**src/rtl/jtoutrun_obj_fetch_if.sv**
```systemverilog
// rtl/jtoutrun_obj_fetch_if.sv - renderer and SDRAM bank-3 signals of the object fetch slot
interface jtoutrun_obj_fetch_if #(
   parameter int AW = 20
);
   logic          obj_cs;
   logic [AW-1:0] obj_addr;
   logic          obj_clr;
   logic [15:0]   obj_data;
   logic          obj_ok;
   logic [21:0]   sdram_addr;
   logic          sdram_req;
   logic          sdram_ack;
   logic          data_dst;
   logic          data_rdy;
   logic [15:0]   data_read;

   modport master (
      output obj_cs, obj_addr, obj_clr, sdram_ack, data_dst, data_rdy, data_read,
      input  obj_data, obj_ok, sdram_addr, sdram_req
   );

   modport slave (
      input  obj_cs, obj_addr, obj_clr, sdram_ack, data_dst, data_rdy, data_read,
      output obj_data, obj_ok, sdram_addr, sdram_req
   );
endinterface

```
**src/rtl/jtoutrun_obj_fetch.sv**
```systemverilog
// rtl/jtoutrun_obj_fetch.sv - object ROM SDRAM fetch slot with a small tag cache
// Define JTOUTRUN_OBJ_CACHE_EN for the 2-entry LRU cache; otherwise a single entry.
module jtoutrun_obj_fetch #(
   parameter int          AW     = 20,
   parameter logic [21:0] OFFSET = 22'h0
) (
   input  logic                 clk,
   input  logic                 rst_n,
   jtoutrun_obj_fetch_if.slave  bus
);
`ifdef JTOUTRUN_OBJ_CACHE_EN
   localparam int NE = 2;
`else
   localparam int NE = 1;
`endif

   typedef enum logic [1:0] {IDLE, REQ, WAIT} state_t;

   state_t        r_state;
   logic [NE-1:0] r_valid;
   logic [AW-1:0] r_tag  [NE];
   logic [15:0]   r_data [NE];
   logic [AW-1:0] r_req_addr;
   logic [15:0]   r_last;
   logic [21:0]   r_sdram_addr;
   logic          r_sdram_req;

   logic [NE-1:0] w_hit_vec;
   logic          w_hit;
   logic [15:0]   w_hit_data;
   logic [NE-1:0] w_fill_vec;

`ifdef JTOUTRUN_OBJ_CACHE_EN
   logic          r_lru;
   logic [1:0]    w_valid_eff;

   // Victim is chosen against the post-clear valid bits so clr+rdy lands in entry 0.
   assign w_valid_eff = bus.obj_clr ? 2'b00 : r_valid;
   assign w_fill_vec  = !w_valid_eff[0] ? 2'b01 :
                        !w_valid_eff[1] ? 2'b10 :
                        (r_lru ? 2'b10 : 2'b01);
`else
   assign w_fill_vec  = '1;
`endif

   always_comb begin
      w_hit_vec  = '0;
      w_hit_data = r_last;
      for (int i = 0; i < NE; i++) begin
         w_hit_vec[i] = bus.obj_cs && r_valid[i] && (r_tag[i] == bus.obj_addr);
         if (w_hit_vec[i]) w_hit_data = r_data[i];
      end
   end

   assign w_hit          = |w_hit_vec;
   assign bus.obj_ok     = w_hit;
   assign bus.obj_data   = w_hit_data;
   assign bus.sdram_addr = r_sdram_addr;
   assign bus.sdram_req  = r_sdram_req;

   always_ff @(posedge clk or negedge rst_n) begin
      if (!rst_n) begin
         r_state      <= IDLE;
         r_valid      <= '0;
         r_req_addr   <= '0;
         r_last       <= '0;
         r_sdram_addr <= OFFSET;
         r_sdram_req  <= 1'b0;
         for (int i = 0; i < NE; i++) begin
            r_tag[i]  <= '0;
            r_data[i] <= '0;
         end
`ifdef JTOUTRUN_OBJ_CACHE_EN
         r_lru        <= 1'b0;
`endif
      end else begin
         if (bus.obj_clr) r_valid <= '0;
`ifdef JTOUTRUN_OBJ_CACHE_EN
         // r_lru names the least-recent entry; a fill overrides a same-cycle hit.
         if (w_hit) r_lru <= ~w_hit_vec[1];
         if (r_state == WAIT && bus.data_rdy) r_lru <= ~w_fill_vec[1];
`endif
         case (r_state)
            IDLE: if (bus.obj_cs && !w_hit) begin
               r_req_addr   <= bus.obj_addr;
               r_sdram_addr <= OFFSET + 22'(bus.obj_addr);
               r_sdram_req  <= 1'b1;
               r_state      <= REQ;
            end
            REQ: if (bus.sdram_ack) begin
               r_sdram_req <= 1'b0;
               r_state     <= WAIT;
            end
            WAIT: if (bus.data_rdy) begin
               for (int i = 0; i < NE; i++) begin
                  if (w_fill_vec[i]) begin
                     r_valid[i] <= 1'b1;
                     r_tag[i]   <= r_req_addr;
                     r_data[i]  <= bus.data_read;
                  end
               end
               r_last  <= bus.data_read;
               r_state <= IDLE;
            end
            default: r_state <= IDLE;
         endcase
      end
   end
endmodule
```
**src/flat_wrapper.sv**
```systemverilog
// flat-port wrapper written by rule: the top's interface ports become plain ports
module jtoutrun_obj_fetch_flat 
#(
   parameter int          AW     = 20,
   parameter logic [21:0] OFFSET = 22'h0
)
  (clk, rst_n, bus_obj_cs, bus_obj_addr, bus_obj_clr, bus_sdram_ack, bus_data_dst, bus_data_rdy, bus_data_read, bus_obj_data, bus_obj_ok, bus_sdram_addr, bus_sdram_req);
  jtoutrun_obj_fetch_if #(.AW(AW)) bus_i ();
  input  logic clk;
  input  logic rst_n;
  input wire logic [$bits(bus_i.obj_cs)-1:0] bus_obj_cs;
  input wire logic [$bits(bus_i.obj_addr)-1:0] bus_obj_addr;
  input wire logic [$bits(bus_i.obj_clr)-1:0] bus_obj_clr;
  input wire logic [$bits(bus_i.sdram_ack)-1:0] bus_sdram_ack;
  input wire logic [$bits(bus_i.data_dst)-1:0] bus_data_dst;
  input wire logic [$bits(bus_i.data_rdy)-1:0] bus_data_rdy;
  input wire logic [$bits(bus_i.data_read)-1:0] bus_data_read;
  output wire logic [$bits(bus_i.obj_data)-1:0] bus_obj_data;
  output wire logic [$bits(bus_i.obj_ok)-1:0] bus_obj_ok;
  output wire logic [$bits(bus_i.sdram_addr)-1:0] bus_sdram_addr;
  output wire logic [$bits(bus_i.sdram_req)-1:0] bus_sdram_req;
  assign bus_i.obj_cs = bus_obj_cs;
  assign bus_i.obj_addr = bus_obj_addr;
  assign bus_i.obj_clr = bus_obj_clr;
  assign bus_i.sdram_ack = bus_sdram_ack;
  assign bus_i.data_dst = bus_data_dst;
  assign bus_i.data_rdy = bus_data_rdy;
  assign bus_i.data_read = bus_data_read;
  assign bus_obj_data = bus_i.obj_data;
  assign bus_obj_ok = bus_i.obj_ok;
  assign bus_sdram_addr = bus_i.sdram_addr;
  assign bus_sdram_req = bus_i.sdram_req;
  jtoutrun_obj_fetch #(.AW(AW), .OFFSET(OFFSET)) u_core (.clk(clk), .rst_n(rst_n), .bus(bus_i));
endmodule
```
**config.mk**
```make
export PLATFORM = ihp-sg13g2
export DESIGN_NAME = jtoutrun_obj_fetch_flat
export DESIGN_NICKNAME = d
export VERILOG_FILES = /design/src/rtl/jtoutrun_obj_fetch_if.sv /design/src/rtl/jtoutrun_obj_fetch.sv /design/src/flat_wrapper.sv
export SDC_FILE = /design/constraint.sdc
export NUM_CORES = 1
export LEC_CHECK = 0
export ABC_AREA = 1
export BUFFER_PORTS_ARGS = -buffer_cell sg13g2_buf_4
export CAP_MARGIN = 40
export CORE_ASPECT_RATIO = 0.8
export CORE_MARGIN = 20
export CORE_UTILIZATION = 40
export DETAILED_ROUTE_END_ITERATION = 10
export PLACE_DENSITY = 0.66
export RECOVER_POWER = 50
export SYNTH_ARGS = -nofsm -noshare
export SYNTH_HDL_FRONTEND = slang
export SYNTH_SLANG_ARGS = --single-unit
```
**constraint.sdc**
```tcl
create_clock -name clk -period 2.13 [get_ports clk]
set_input_delay 0.5325 -clock clk [delete_from_list [all_inputs] [get_ports clk]]
set_output_delay 0.5325 -clock clk [all_outputs]
set_load 0.05 [all_outputs]
```
Yosys cells after proc, flatten, opt, wreduce, memory -nomap -nowiden
Index checks and enable logic that the tools add are counted.
{"block": "word_totals", "regBits": 60, "output_inout_bits": 40, "word_cells": 32}
{"block": "op_classes", "n_eq_ne": 6, "muxes": 10, "reduce_logical": 10}
{"cell": "$eq A20 B20 Y1", "n": 1}
{"cell": "$mux W2", "n": 3}
{"cell": "$pmux W2 S3", "n": 1}
{"cell": "$reduce_and A3 Y1", "n": 2}
{"cell": "$mux W1", "n": 5}
{"cell": "$ne A2 B2 Y1 const B", "n": 2}
{"cell": "$reduce_and A2 Y1", "n": 2}
{"cell": "$logic_and A1 B1 Y1", "n": 3}
{"cell": "$eq A2 B1 Y1 const B", "n": 1}
{"cell": "$eq A2 B2 Y1 const B", "n": 1}
{"cell": "$logic_not A2 Y1", "n": 1}
{"cell": "$ne A2 B1 Y1 const B", "n": 1}
{"cell": "$pmux W1 S2", "n": 1}
{"cell": "$reduce_bool A2 Y1", "n": 1}
{"cell": "$logic_not A1 Y1", "n": 1}

Logic depth before layout (Yosys ltp)
Gate-level depths: netlist of the first run.
{"block": "logic_depth", "word_depth": 6, "depth_mapped": 12, "mapped_depth_nobuf": 10}

Least setup slack after synthesis of the first run
OpenSTA, ideal clock, no wires.
{"block": "synth_timing", "kind": "input-to-output", "start": "in bus_obj_addr[14]", "end": "out bus_obj_ok", "arrival_ns": 1.212, "required_time_ns": 1.597, "path_slack_ns": 0.386, "path_stages": 8, "cell_sequence": "xor2_1 -> nor2_1 -> nand2_1 -> nor2_1 -> nand3_1 -> buf_4 -> buf_4 -> inv_1"}
{"block": "synth_via", "elab_chain_len": 2}
{"item": "from (decl)", "line_no": "flat_wrapper.sv:12", "text": "input wire logic [$bits(bus_i.obj_addr)-1:0] bus_obj_addr;"}
{"item": "$eq A20 B20 Y1", "line_no": "jtoutrun_obj_fetch.sv:50", "text": "w_hit_vec[i] = bus.obj_cs && r_valid[i] && (r_tag[i] == bus.obj_addr);"}
{"item": "$logic_and A1 B1 Y1", "line_no": "jtoutrun_obj_fetch.sv:50"}
{"item": "to (decl)", "line_no": "flat_wrapper.sv:19", "text": "output wire logic [$bits(bus_i.obj_ok)-1:0] bus_obj_ok;"}
Every way passes these cells.

Final worst setup path of the first run
{"block": "layout_timing", "start": "in bus_obj_addr[13]", "end": "out bus_obj_ok"}
The elaborated chain is that of the path after synthesis.

==> flow_summary_export.csv, run 1 <==
group,metric,value,unit
clock_tree,cts_hold_buf,0,
power_and_ir_drop,ir_drop,13.7,mV
sta,grt_setup_unrepaired,"no",
floorplanning,taps,0,
layout,mostFrequentLayoutCells,"buf_4, dfrbpq_1, nand2_1",
power_and_ir_drop,power.leakage,374,nW
layout,drive_above_1_share,32.6,%
grt,grt_overflow,0,
worst_setup_path,timing.rr.start,"u_core.r_tag[4]",
layout,nNetsFinal,425,
floorplanning,start_util,42.9,%
power_and_ir_drop,p_comb_share,33.3,%
yosys,synth_cell_types,21,
floorplanning,core-area,0.0118,mm^2
floorplanning,die_w,166,um
detailed_routing,wl,9960,um
sta,tns,0,ns
sta,period_share,84.4,%
worst_setup_path,r2r_end,"u_core.bus.sdram_addr[16]",
layout,num_antenna_cells,0,
grt,grt_pass1_wl,15700,um
detailed_routing,drt_iter0_drc,57,
worst_setup_path,path_cells,"buf_4, inv_1, nand2_1, o21ai_1, nor2b_1, nor2b_1, nand3_1, inv_1, buf_4",
clock_tree,postCtsResizedCells,0,
worst_setup_path,cp-end-kind,"primary output",
clock_tree,cts_sinks,60,
yosys,ys_ff_latch,60,
detailed_routing,ant_nets,0,
worst_setup_path,critPathSlowestCell,"buf_4",
min_path,worstHoldPathType,"reg2reg",
grt,antenna_found_initial,0,
sta,slew-limit-headroom,90.5,%
layout,syn_to_final_growth,31.1,%
sta,fin_skew,0.00366,ns
grt,grt_start_max_net_pins,17,
worst_setup_path,path_class,"in2out",
sta,finalCriticalPeriod,1.80,ns
sta,max_slew.worst_pin.slew,0.238,ns
yosys,syn_inst,272,
clock_tree,h-tree-depth,4,
clock_tree,worstSkewPairLatency,0.32,ns
worst_setup_path,critPathArrivalTime,1.27,ns
grt,grt_util_all_layers,6.10,%
power_and_ir_drop,netSwitchingFraction,30.0,%
grt,grt_pass1_vias,2351,
floorplanning,die_height,141,um
power_and_ir_drop,p_clk_share,17.4,%
flow_run,drv_cap,0,
outcome,violations,"max-fanout violations",
power_and_ir_drop,internal_power,3.54,mW
outcome,status,"finished, violations left",
placed_design,place_hpwl,8130,um
clock_tree,tritoncts,"done",
layout,postLayoutCoreUtil,56.2,%
clock_tree,cts_inserted_buffers,17,
layout,layout_commonest_cell,"buf_4",
sta,fmax,556,MHz
yosys,netlist_area,0.00507,mm^2
floorplanning,die_area,0.0233,mm^2
clock_tree,cts_root_buffer,"buf_4",
sta,finalHoldViolCount,0,
clock_tree,cts_buffer_depth,2,
worst_setup_path,r2r_slack,0.73,ns
clock_tree,clk_pin_slew,0.03,ns
power_and_ir_drop,seqPwrFrac,49.3,%
placed_design,dp_cells,363,
worst_setup_path,cp_max_fo,2,
worst_setup_path,ff2ff_path_depth,11,
detailed_routing,num_vias,2073,
sta,holdWs,0.295,ns
worst_setup_path,critPathBufInv,4,
placed_design,finalWeightedCongestion,0.541,
worst_setup_path,required,1.60,ns
layout,finalNonFillerCells,384,
yosys,ys_warn_count,1,
floorplanning,rows,25,
power_and_ir_drop,p_switching,1.52,mW
sta,drv_fanout,1,
sta,drv_slew,0,
worst_setup_path,cp-endpoint,"bus_obj_ok",
worst_setup_path,start_kind,"primary input",
power_and_ir_drop,power_density,762,mW/mm^2
floorplanning,ioPinCount,83,
clock_tree,postCtsSetupRepairBufs,0,
detailed_routing,wl_per_cell,25.9,um
layout,fillCellCount,633,
yosys,ys_seq_area_share,57.9,%
sta,setup_viol,0,
placed_design,port_buffers,79,
detailed_routing,first_pass_iters,4,
detailed_routing,routed_via_density,5.40,
worst_setup_path,cp.depth,9,
worst_setup_path,slowest_delay,0.13,ns
worst_setup_path,critPathTopFamily,"simple AND/OR/NAND/NOR gates",
yosys,avgSynthCellArea,18.7,um^2
detailed_routing,route.detailed.drc,0,
worst_setup_path,cp-startpoint,"bus_obj_addr[13]",
power_and_ir_drop,total_power,5.07,mW
-- how the worst min path moves through the flow --
stage / slack (ns) / startpoint / to / cells past startpoint
final: 0.29 / u_core.r_tag[17] / u_core.r_tag[17] / 2
after floorplan: 0.27 / u_core.r_tag[10] / u_core.r_tag[10] / 2
after global placement: 0.28 / u_core.r_tag[1] / u_core.r_tag[1] / 2
after CTS: 0.30 / u_core.r_tag[17] / u_core.r_tag[17] / 2
after detailed placement: 0.29 / u_core.r_tag[17] / u_core.r_tag[17] / 2
after global routing: 0.32 / u_core.r_tag[17] / u_core.r_tag[17] / 2
-- cells in the mapped netlist --
master / n / area, um^2
nand2_1: 49 / 356
a21oi_1: 6 / 54.4
buf_2: 4 / 36.3
xor2_1: 4 / 58.1
xnor2_1: 3 / 43.5
nand3_1: 23 / 209
buf_1: 6 / 43.5
nand2b_1: 13 / 118
nor2b_1: 2 / 18.1
inv_1: 12 / 65.3
nor2_1: 17 / 123
tielo: 1 / 7.26
buf_4: 3 / 43.5
and3_1: 1 / 12.7
buf_8: 2 / 47.2
nand2_2: 23 / 250
nor3_1: 1 / 9.07
inv_2: 8 / 58.1
mux2_1: 30 / 544
dfrbpq_1: 60 / 2940
o21ai_1: 4 / 36.3
-- layer usage --
metal	GRT usage, %	vias to the layer above	wire (um)
Metal1	-	1142	-
Metal2	14.1	919	5040
Metal3	10.7	12	4850
Metal4	0	0	59
Metal5	0	-	0
-- worst register-to-register path, stage delays in order, from the launching register on --
cell      delay, ns
dfrbpq_1       0.19
nand2b_1       0.09
nand2_1        0.05
nor2_1         0.07
nand2_1        0.07
nor2_1         0.06
nand3_1        0.11
buf_1          0.17
buf_1          0.16
buf_1          0.18
nand3_1        0.07
nand2_1        0.06
-- sequential cells by signal (all words and copies together), names as in the netlist --
register	count
u_core.bus.sdram_addr	20
u_core.r_tag	20
u_core.r_valid	1
u_core.r_data	16
u_core.r_state	2
u_core.bus.sdram_req	1
-- area by class of cell --
cell class / count / area, um^2 / area share [%]
clock inverters: 4 / 21.8 / 0.327
clock buffers: 17 / 392 / 5.89
repair buffers: 105 / 1330 / 20.0
tie cells: 2 / 14.5 / 0.218
flip-flops and latches: 60 / 2940 / 44.2
inverters: 20 / 123 / 1.85
multi-input cells: 176 / 1830 / 27.6
-- through the flow --
stage               setup slack [ns]  cell area [um^2]
floorplan                      0.386              5080
global placement               0.349              6250
global route                   0.227              6650
finish                         0.332              6650
CTS                            0.333              6660
detailed placement             0.322              6250
-- power groups by stage --
stage | sequential (mW) | clock, mW | combinational (mW)
after floorplan | 2.99 | 0 | 0.594
after global placement | 2.51 | 0 | 1.69
after detailed placement | 2.51 | 0 | 1.72
after CTS | 2.51 | 0.899 | 1.72
after global routing | 2.55 | 0.949 | 1.82
final | 2.50 | 0.883 | 1.69
-- cells by family (layout without fill, tap and decap cells) --
group / after synthesis / in the layout / synth area share (%)
AOI/OAI and AO/OA: 10 / 10 / 1.79
xor gates and xnor gates: 7 / 7 / 2.00
and+or+nand+nor: 129 / 129 / 21.6
muxes: 30 / 30 / 10.7
DFF: 60 / 60 / 57.9
buffers and inverters: 35 / 146 / 5.79
other: 1 / 2 / 0.143
Note: power is estimated with default switching activity, not from simulation.
==> run 2: changes to the inputs <==
--- a/config.mk
+++ b/config.mk
@@ -5,14 +5,14 @@
 export SDC_FILE = /design/constraint.sdc
 export NUM_CORES = 1
 export LEC_CHECK = 0
-export ABC_AREA = 1
+export ABC_AREA = 0
 export BUFFER_PORTS_ARGS = -buffer_cell sg13g2_buf_4
 export CAP_MARGIN = 40
 export CORE_ASPECT_RATIO = 0.8
 export CORE_MARGIN = 20
 export CORE_UTILIZATION = 40
 export DETAILED_ROUTE_END_ITERATION = 10
-export PLACE_DENSITY = 0.66
+export PLACE_DENSITY = 0.67
 export RECOVER_POWER = 50
 export SYNTH_ARGS = -nofsm -noshare
 export SYNTH_HDL_FRONTEND = slang
==> constraint.sdc (replaced) <==
create_clock -name clk -period 1.9 [get_ports clk]
set_input_delay 0.475 -clock clk [delete_from_list [all_inputs] [get_ports clk]]
set_output_delay 0.475 -clock clk [all_outputs]
set_load 0.05 [all_outputs]
==> run 2 against run 1 <==
  * The flow still finishes with violations (max-fanout violations)
  * Register-to-register slack got worse by 0.34 ns
  * Global-route usage fell by 0.55 points
  * Highest routed layer unchanged
  * Final area fell by 6.0%
  * Non-clock buffer count did not move
  * Largest cell class unchanged
  * Count of clock-buffer cells in the layout did not move
  * Synthesized cell count fell by 38%
  * Combinational power rose by 14%
  * Worst setup slack got worse by 0.20 ns
  * Wire length fell by 15%
  * Clock power rose by 12%
  * First-iteration DRC count fell by 46%
  * Sequential cell count did not move
  * Critical path type unchanged
==> flow_summary_export.csv, run 2 <==
group,metric,value,unit
outcome,status,"finished, violations left",
outcome,violations,"max-fanout violations",
clock_tree,clk_pin_slew,0.03,ns
min_path,worstHoldPathType,"in2reg",
clock_tree,cts_buffer_depth,2,
power_and_ir_drop,p_switching,1.63,mW
worst_setup_path,required,1.42,ns
grt,grt_pass1_vias,1838,
layout,syn_to_final_growth,34.7,%
power_and_ir_drop,seqPwrFrac,49.3,%
flow_run,drv_cap,0,
layout,fillCellCount,536,
layout,drive_above_1_share,35.9,%
floorplanning,start_util,42.6,%
yosys,netlist_area,0.00464,mm^2
power_and_ir_drop,power_density,920,mW/mm^2
yosys,synth_cell_types,18,
yosys,ys_warn_count,1,
worst_setup_path,cp-end-kind,"primary output",
grt,grt_overflow,0,
layout,multi_input_area,0.00154,mm^2
detailed_routing,drt_iter0_drc,31,
layout,layout_commonest_cell,"buf_4",
yosys,synth_top_area_cell,"dfrbpq_1",
floorplanning,taps,0,
worst_setup_path,crit_top_cell,"buf_4",
power_and_ir_drop,total_power,5.75,mW
yosys,synth.most_common_cell,"dfrbpq_1",
power_and_ir_drop,p_comb_share,33.5,%
detailed_routing,dr_wl_metal3,3940,um
placed_design,finalWeightedCongestion,0.519,
worst_setup_path,path_cells,"buf_4, xor2_1, nor4_1, nand4_1, buf_2, nor3_2, buf_4",
power_and_ir_drop,internal_power,4.12,mW
detailed_routing,wl_per_cell,29.6,um
placed_design,pre_cts_ws,0.0403,ns
detailed_routing,route.detailed.drc,0,
grt,grt_pass1_wl,12800,um
yosys,netlist.area_leader.share,63.3,%
detailed_routing,first_pass_iters,3,
power_and_ir_drop,p_clk_share,17.2,%
floorplanning,ioPinCount,83,
yosys,synth_ff_type,"dfrbpq_1",
sta,fin_skew,0.00421,ns
grt,antenna_found_initial,0,
clock_tree,worstSkewPairLatency,0.33,ns
clock_tree,h-tree-depth,4,
floorplanning,die_height,136,um
floorplanning,rows,24,
sta,fmax,565,MHz
power_and_ir_drop,ir_drop,12.5,mV
sta,finalCriticalPeriod,1.77,ns
sta,drv_slew,0,
layout,postLayoutCoreUtil,57.4,%
worst_setup_path,critPathArrivalTime,1.29,ns
sta,setup_viol,0,
placed_design,port_buffers,79,
sta,grt_setup_unrepaired,"no",
detailed_routing,num_vias,1577,
sta,max_slew.worst_pin.slew,0.241,ns
yosys,ys_top_cells_by_count,"dfrbpq_1, mux2_1, xor2_1",
power_and_ir_drop,netSwitchingFraction,28.3,%
layout,nNetsFinal,328,
floorplanning,die_w,160,um
yosys,ys_ff_latch,60,
worst_setup_path,cp_max_fo,2,
sta,period_share,93.1,%
worst_setup_path,critPathSlowestCell,"nor4_1",
yosys,syn_inst,169,
layout,num_antenna_cells,0,
worst_setup_path,path_class,"in2out",
grt,grt_util_all_layers,5.55,%
sta,tns,0,ns
floorplanning,core-area,0.0109,mm^2
layout,mostFrequentLayoutCells,"buf_4, dfrbpq_1, mux2_1",
detailed_routing,metal2_length,4550,um
yosys,synthTopCellsByArea,"dfrbpq_1, mux2_1, xor2_1, buf_16, mux2_2",
clock_tree,cts_root_buffer,"buf_4",
layout,regArea,0.00294,mm^2
sta,drv_fanout,1,
detailed_routing,ant_nets,0,
power_and_ir_drop,power.leakage,348,nW
sta,finalHoldViolCount,0,
yosys,ys_seq_area_share,63.3,%
grt,grt_start_max_net_pins,17,
detailed_routing,dr_wl_metal4,13,um
worst_setup_path,slowest_delay,0.17,ns
clock_tree,cts_inserted_buffers,17,
placed_design,place_hpwl,6910,um
clock_tree,tritoncts,"done",
clock_tree,cts_hold_buf,0,
yosys,avgSynthCellArea,27.5,um^2
sta,slew-limit-headroom,90.4,%
floorplanning,die_area,0.0219,mm^2
sta,post-route-worst-setup-slack,0.131,ns
detailed_routing,routed_via_density,5.49,
clock_tree,cts_sinks,60,
worst_setup_path,start_kind,"primary input",
detailed_routing,wl,8500,um
==> run 2: area by class of cell <==
class,count,area share (%)
clock buffers,17,6.27
clock inverters,4,0.348
inverters,2,0.174
multi-input cells,97,24.7
flip-flops and latches,60,47.0
tie cells,2,0.232
repair buffers,105,21.3
==> run 2: routing by layer <==
layer	track usage, %	part of all wire, %
Metal2	13.5	54
Metal3	9.24	46
Metal4	0	0.15
Metal5	0	0
==> run 2: stage by stage <==
step | instance area [um^2] | hold WS [ns] | std cells
after floorplan | 4650 | 0.278 | 170
after global placement | 5820 | 0.290 | 264
after detailed placement | 5820 | 0.291 | 264
after CTS | 6240 | 0.278 | 285
after global routing | 6250 | 0.268 | 287
final | 6250 | 0.292 | 287
==> run 2: kinds of logic after synthesis <==
family / synth area share [%]
compound gates: 0.782
xor+xnor: 6.25
buf+inv: 3.44
flops: 63.3
mux: 22.0
other cells: 0.156
simple gates: 4.03
==> run 2: power by group through the flow <==
| stage | Sequential (mW) | Combinational, mW | Clock [mW] |
|---|---|---|---|
| finish | 2.84 | 1.93 | 0.990 |
| global route | 2.89 | 2.03 | 1.06 |
| detailed placement | 2.86 | 1.94 | 0 |
| global placement | 2.84 | 1.94 | 0 |
| floorplan | 3.42 | 0.710 | 0 |
| CTS | 2.85 | 1.95 | 1.01 |
==> run 2: worst max-delay path, delay by kind of cell <==
kind,cells,cell delay [ns]
buffers and inverters,3,0.33
XOR/XNOR,1,0.10
AND/OR/NAND/NOR,3,0.40
==> run 2: what timing repair did <==
| item | CTS | global route |
|---|---|---|
| gates resized for setup | 0 | 1 |
| setup endpoints to repair | 0 | 1 |
| setup buffers | 0 | 2 |
==> run 2: final timing paths <==
kind	start	to	slack (ns)	cells after the start
max	bus_obj_addr[9]	bus_obj_ok	0.13	7
min in group asynchronous	rst_n	u_core.bus.sdram_addr[7]	0.45	1
max in group asynchronous	rst_n	u_core.r_tag[16]	0.96	3
min	bus_obj_clr	u_core.r_valid	0.29	2
max reg2reg	u_core.r_tag[9]	u_core.bus.sdram_addr[0]	0.39	8
min reg2reg	u_core.r_valid	u_core.r_valid	0.30	2
==> run 3: changes to the inputs <==
--- a/config.mk
+++ b/config.mk
@@ -8,11 +8,13 @@
 export ABC_AREA = 0
 export BUFFER_PORTS_ARGS = -buffer_cell sg13g2_buf_4
 export CAP_MARGIN = 40
+export CELL_PAD_IN_SITES_DETAIL_PLACEMENT = 1
+export CELL_PAD_IN_SITES_GLOBAL_PLACEMENT = 1
 export CORE_ASPECT_RATIO = 0.8
-export CORE_MARGIN = 20
+export CORE_MARGIN = 35
 export CORE_UTILIZATION = 40
 export DETAILED_ROUTE_END_ITERATION = 10
-export PLACE_DENSITY = 0.67
+export PLACE_DENSITY = 0.78
 export RECOVER_POWER = 50
 export SYNTH_ARGS = -nofsm -noshare
 export SYNTH_HDL_FRONTEND = slang
==> run 3 against run 2 <==
  * The run still ends with max-fanout violations unresolved
  * Critical path depth down 1
  * Core utilization down 0.13 points
  * Final area down 0.23%
  * Clock power about the same
  * Global-route usage down 1.0 points
  * Largest cell class unchanged
==> flow_summary_export.csv, run 3 (synthesis gave the netlist of run 2 again) <==
group,metric,value,unit
worst_setup_path,cp.depth,6,
floorplanning,die_height,166,um
grt,use_metal4,0,%
worst_setup_path,required,1.42,ns
placed_design,port_buffers,79,
power_and_ir_drop,p_clk_share,17.1,%
clock_tree,cts_root_buffer,"buf_4",
power_and_ir_drop,internal_power,4.12,mW
detailed_routing,drt_iter0_drc,54,
detailed_routing,num_vias,1602,
detailed_routing,wl_per_cell,35.9,um
layout,num_antenna_cells,0,
detailed_routing,wl,10300,um
detailed_routing,routed_via_density,5.60,
flow_run,drv_cap,0,
sta,drv_slew,0,
power_and_ir_drop,p_comb_share,33.8,%
layout,layout_commonest_cell,"buf_4",
power_and_ir_drop,seqPwrFrac,49.1,%
power_and_ir_drop,netSwitchingFraction,28.8,%
placed_design,finalWeightedCongestion,0.543,
sta,grt_setup_unrepaired,"no",
layout,syn_to_final_growth,34.4,%
worst_setup_path,critPathBufInv,2,
clock_tree,cts_inserted_buffers,17,
clock_tree,tritoncts,"done",
min_path,worstHoldPathType,"in2reg",
power_and_ir_drop,p_switching,1.66,mW
worst_setup_path,slowest_delay,0.18,ns
worst_setup_path,critPathArrivalTime,1.29,ns
clock_tree,clk_pin_slew,0.03,ns
layout,finalNonFillerCells,286,
sta,finalCriticalPeriod,1.77,ns
worst_setup_path,cp-end-kind,"primary output",
layout,nNetsFinal,327,
worst_setup_path,crit_top_cell,"buf_4",
grt,grt_pass1_vias,1911,
power_and_ir_drop,power.leakage,326,nW
sta,fmax,566,MHz
clock_tree,worstSkewPairLatency,0.34,ns
clock_tree,postCtsSetupRepairBufs,0,
sta,period_share,93.0,%
worst_setup_path,critPathTopFamily,"simple AND/OR/NAND/NOR gates",
layout,drive_above_1_share,35.7,%
layout,mostFrequentLayoutCells,"buf_4, dfrbpq_1, mux2_1",
worst_setup_path,cp_max_fo,2,
clock_tree,postCtsResizedCells,0,
sta,slew-limit-headroom,90.6,%
sta,finalHoldViolCount,0,
grt,grt_start_max_net_pins,17,
sta,tns,0,ns
detailed_routing,route.detailed.drc,0,
power_and_ir_drop,ir_drop,6.65,mV
outcome,status,"finished, violations left",
grt,grtUsagemetal3,7.57,%
clock_tree,cts_hold_buf,0,
min_path,min_path_cells,2,
grt,grt_util_all_layers,4.51,%
floorplanning,start_util,42.6,%
power_and_ir_drop,total_power,5.79,mW
placed_design,place_hpwl,8600,um
worst_setup_path,path_class,"in2out",
worst_setup_path,ff2ff_path_depth,6,
detailed_routing,ant_nets,0,
clock_tree,cts_buffer_depth,2,
sta,drv_fanout,1,
clock_tree,h-tree-depth,4,
worst_setup_path,start_kind,"primary input",
grt,grt_overflow,0,
sta,setup_viol,0,
worst_setup_path,path_cells,"buf_4, xor2_1, nor4_1, nand4_1, nor3_1, buf_4",
grt,use_metal2,10.8,%
layout,fillCellCount,611,
floorplanning,taps,0,
grt,busiest_layer,"Metal2",
placed_design,dp_cells,265,
detailed_routing,first_pass_iters,3,
sta,max_slew.worst_pin.slew,0.235,ns
grt,antenna_found_initial,0,
floorplanning,rows,24,
grt,grt_pass1_wl,15100,um
floorplanning,die_w,190,um
worst_setup_path,r2r_slack,0.45,ns
power_and_ir_drop,power_density,928,mW/mm^2
sta,fin_skew,0.0131,ns
floorplanning,core-area,0.0109,mm^2
floorplanning,die_area,0.0317,mm^2
outcome,violations,"max-fanout violations",
floorplanning,ioPinCount,83,
worst_setup_path,critPathSlowestCell,"nor4_1",
clock_tree,cts_sinks,60,
run 3: final timing paths:
check                                     startpoint                         to
worst max-delay path                 bus_obj_addr[9]                 bus_obj_ok
worst min-delay path                     bus_obj_clr             u_core.r_valid
worst max register to register      u_core.r_tag[17]  u_core.bus.sdram_addr[19]
worst min register to register  u_core.bus.sdram_req       u_core.bus.sdram_req
max in group asynchronous                      rst_n           u_core.r_data[5]
min in group asynchronous                      rst_n          u_core.r_state[1]
run 3: cell type report:
cell class | instances | area (um^2) | area share (%)
flip-flops and latches | 60 | 2940 | 47.1
multi-input cells | 97 | 1530 | 24.6
repair buffers | 104 | 1320 | 21.2
clock buffers | 17 | 392 | 6.28
clock inverters | 4 | 21.8 | 0.349
tie cells | 2 | 14.5 | 0.233
inverters | 2 | 10.9 | 0.175
run 3: worst reg2reg max path, stage delays in order, from the launching register on:
cell and delay, ns:
dfrbpq_1 0.19, xor2_1 0.11, nor4_1 0.25, nand4_1 0.15
o21ai_1 0.21, buf_1 0.21, mux2_2 0.22
run 3: metal layers:
| metal | wire length [um] | part of all wire, % |
|---|---|---|
| Metal5 | 0 | 0 |
| Metal4 | 0 | 0 |
| Metal2 | 5580 | 54 |
| Metal3 | 4680 | 46 |
run 3: power by group through the flow:
stage	Combinational, mW	Sequential (mW)	Clock [mW]
finish	1.96	2.84	0.990
floorplan	0.710	3.42	0
CTS	2.02	2.86	1.01
detailed placement	2.01	2.87	0
global placement	1.98	2.84	0
global route	2.09	2.90	1.06
run 3: through the flow:
| stage | hold slack (ns) | instance area [um^2] | utilization [%] | setup WS, ns |
|---|---|---|---|---|
| after floorplan | 0.278 | 4650 | - | 0.0255 |
| after global placement | 0.284 | 5850 | 53.7 | 0.0680 |
| after detailed placement | 0.293 | 5850 | 53.7 | 0.0679 |
| after CTS | 0.272 | 6260 | 57.5 | 0.0912 |
| after global routing | 0.254 | 6240 | 57.3 | 0.0219 |
| final | 0.284 | 6240 | 57.3 | 0.133 |
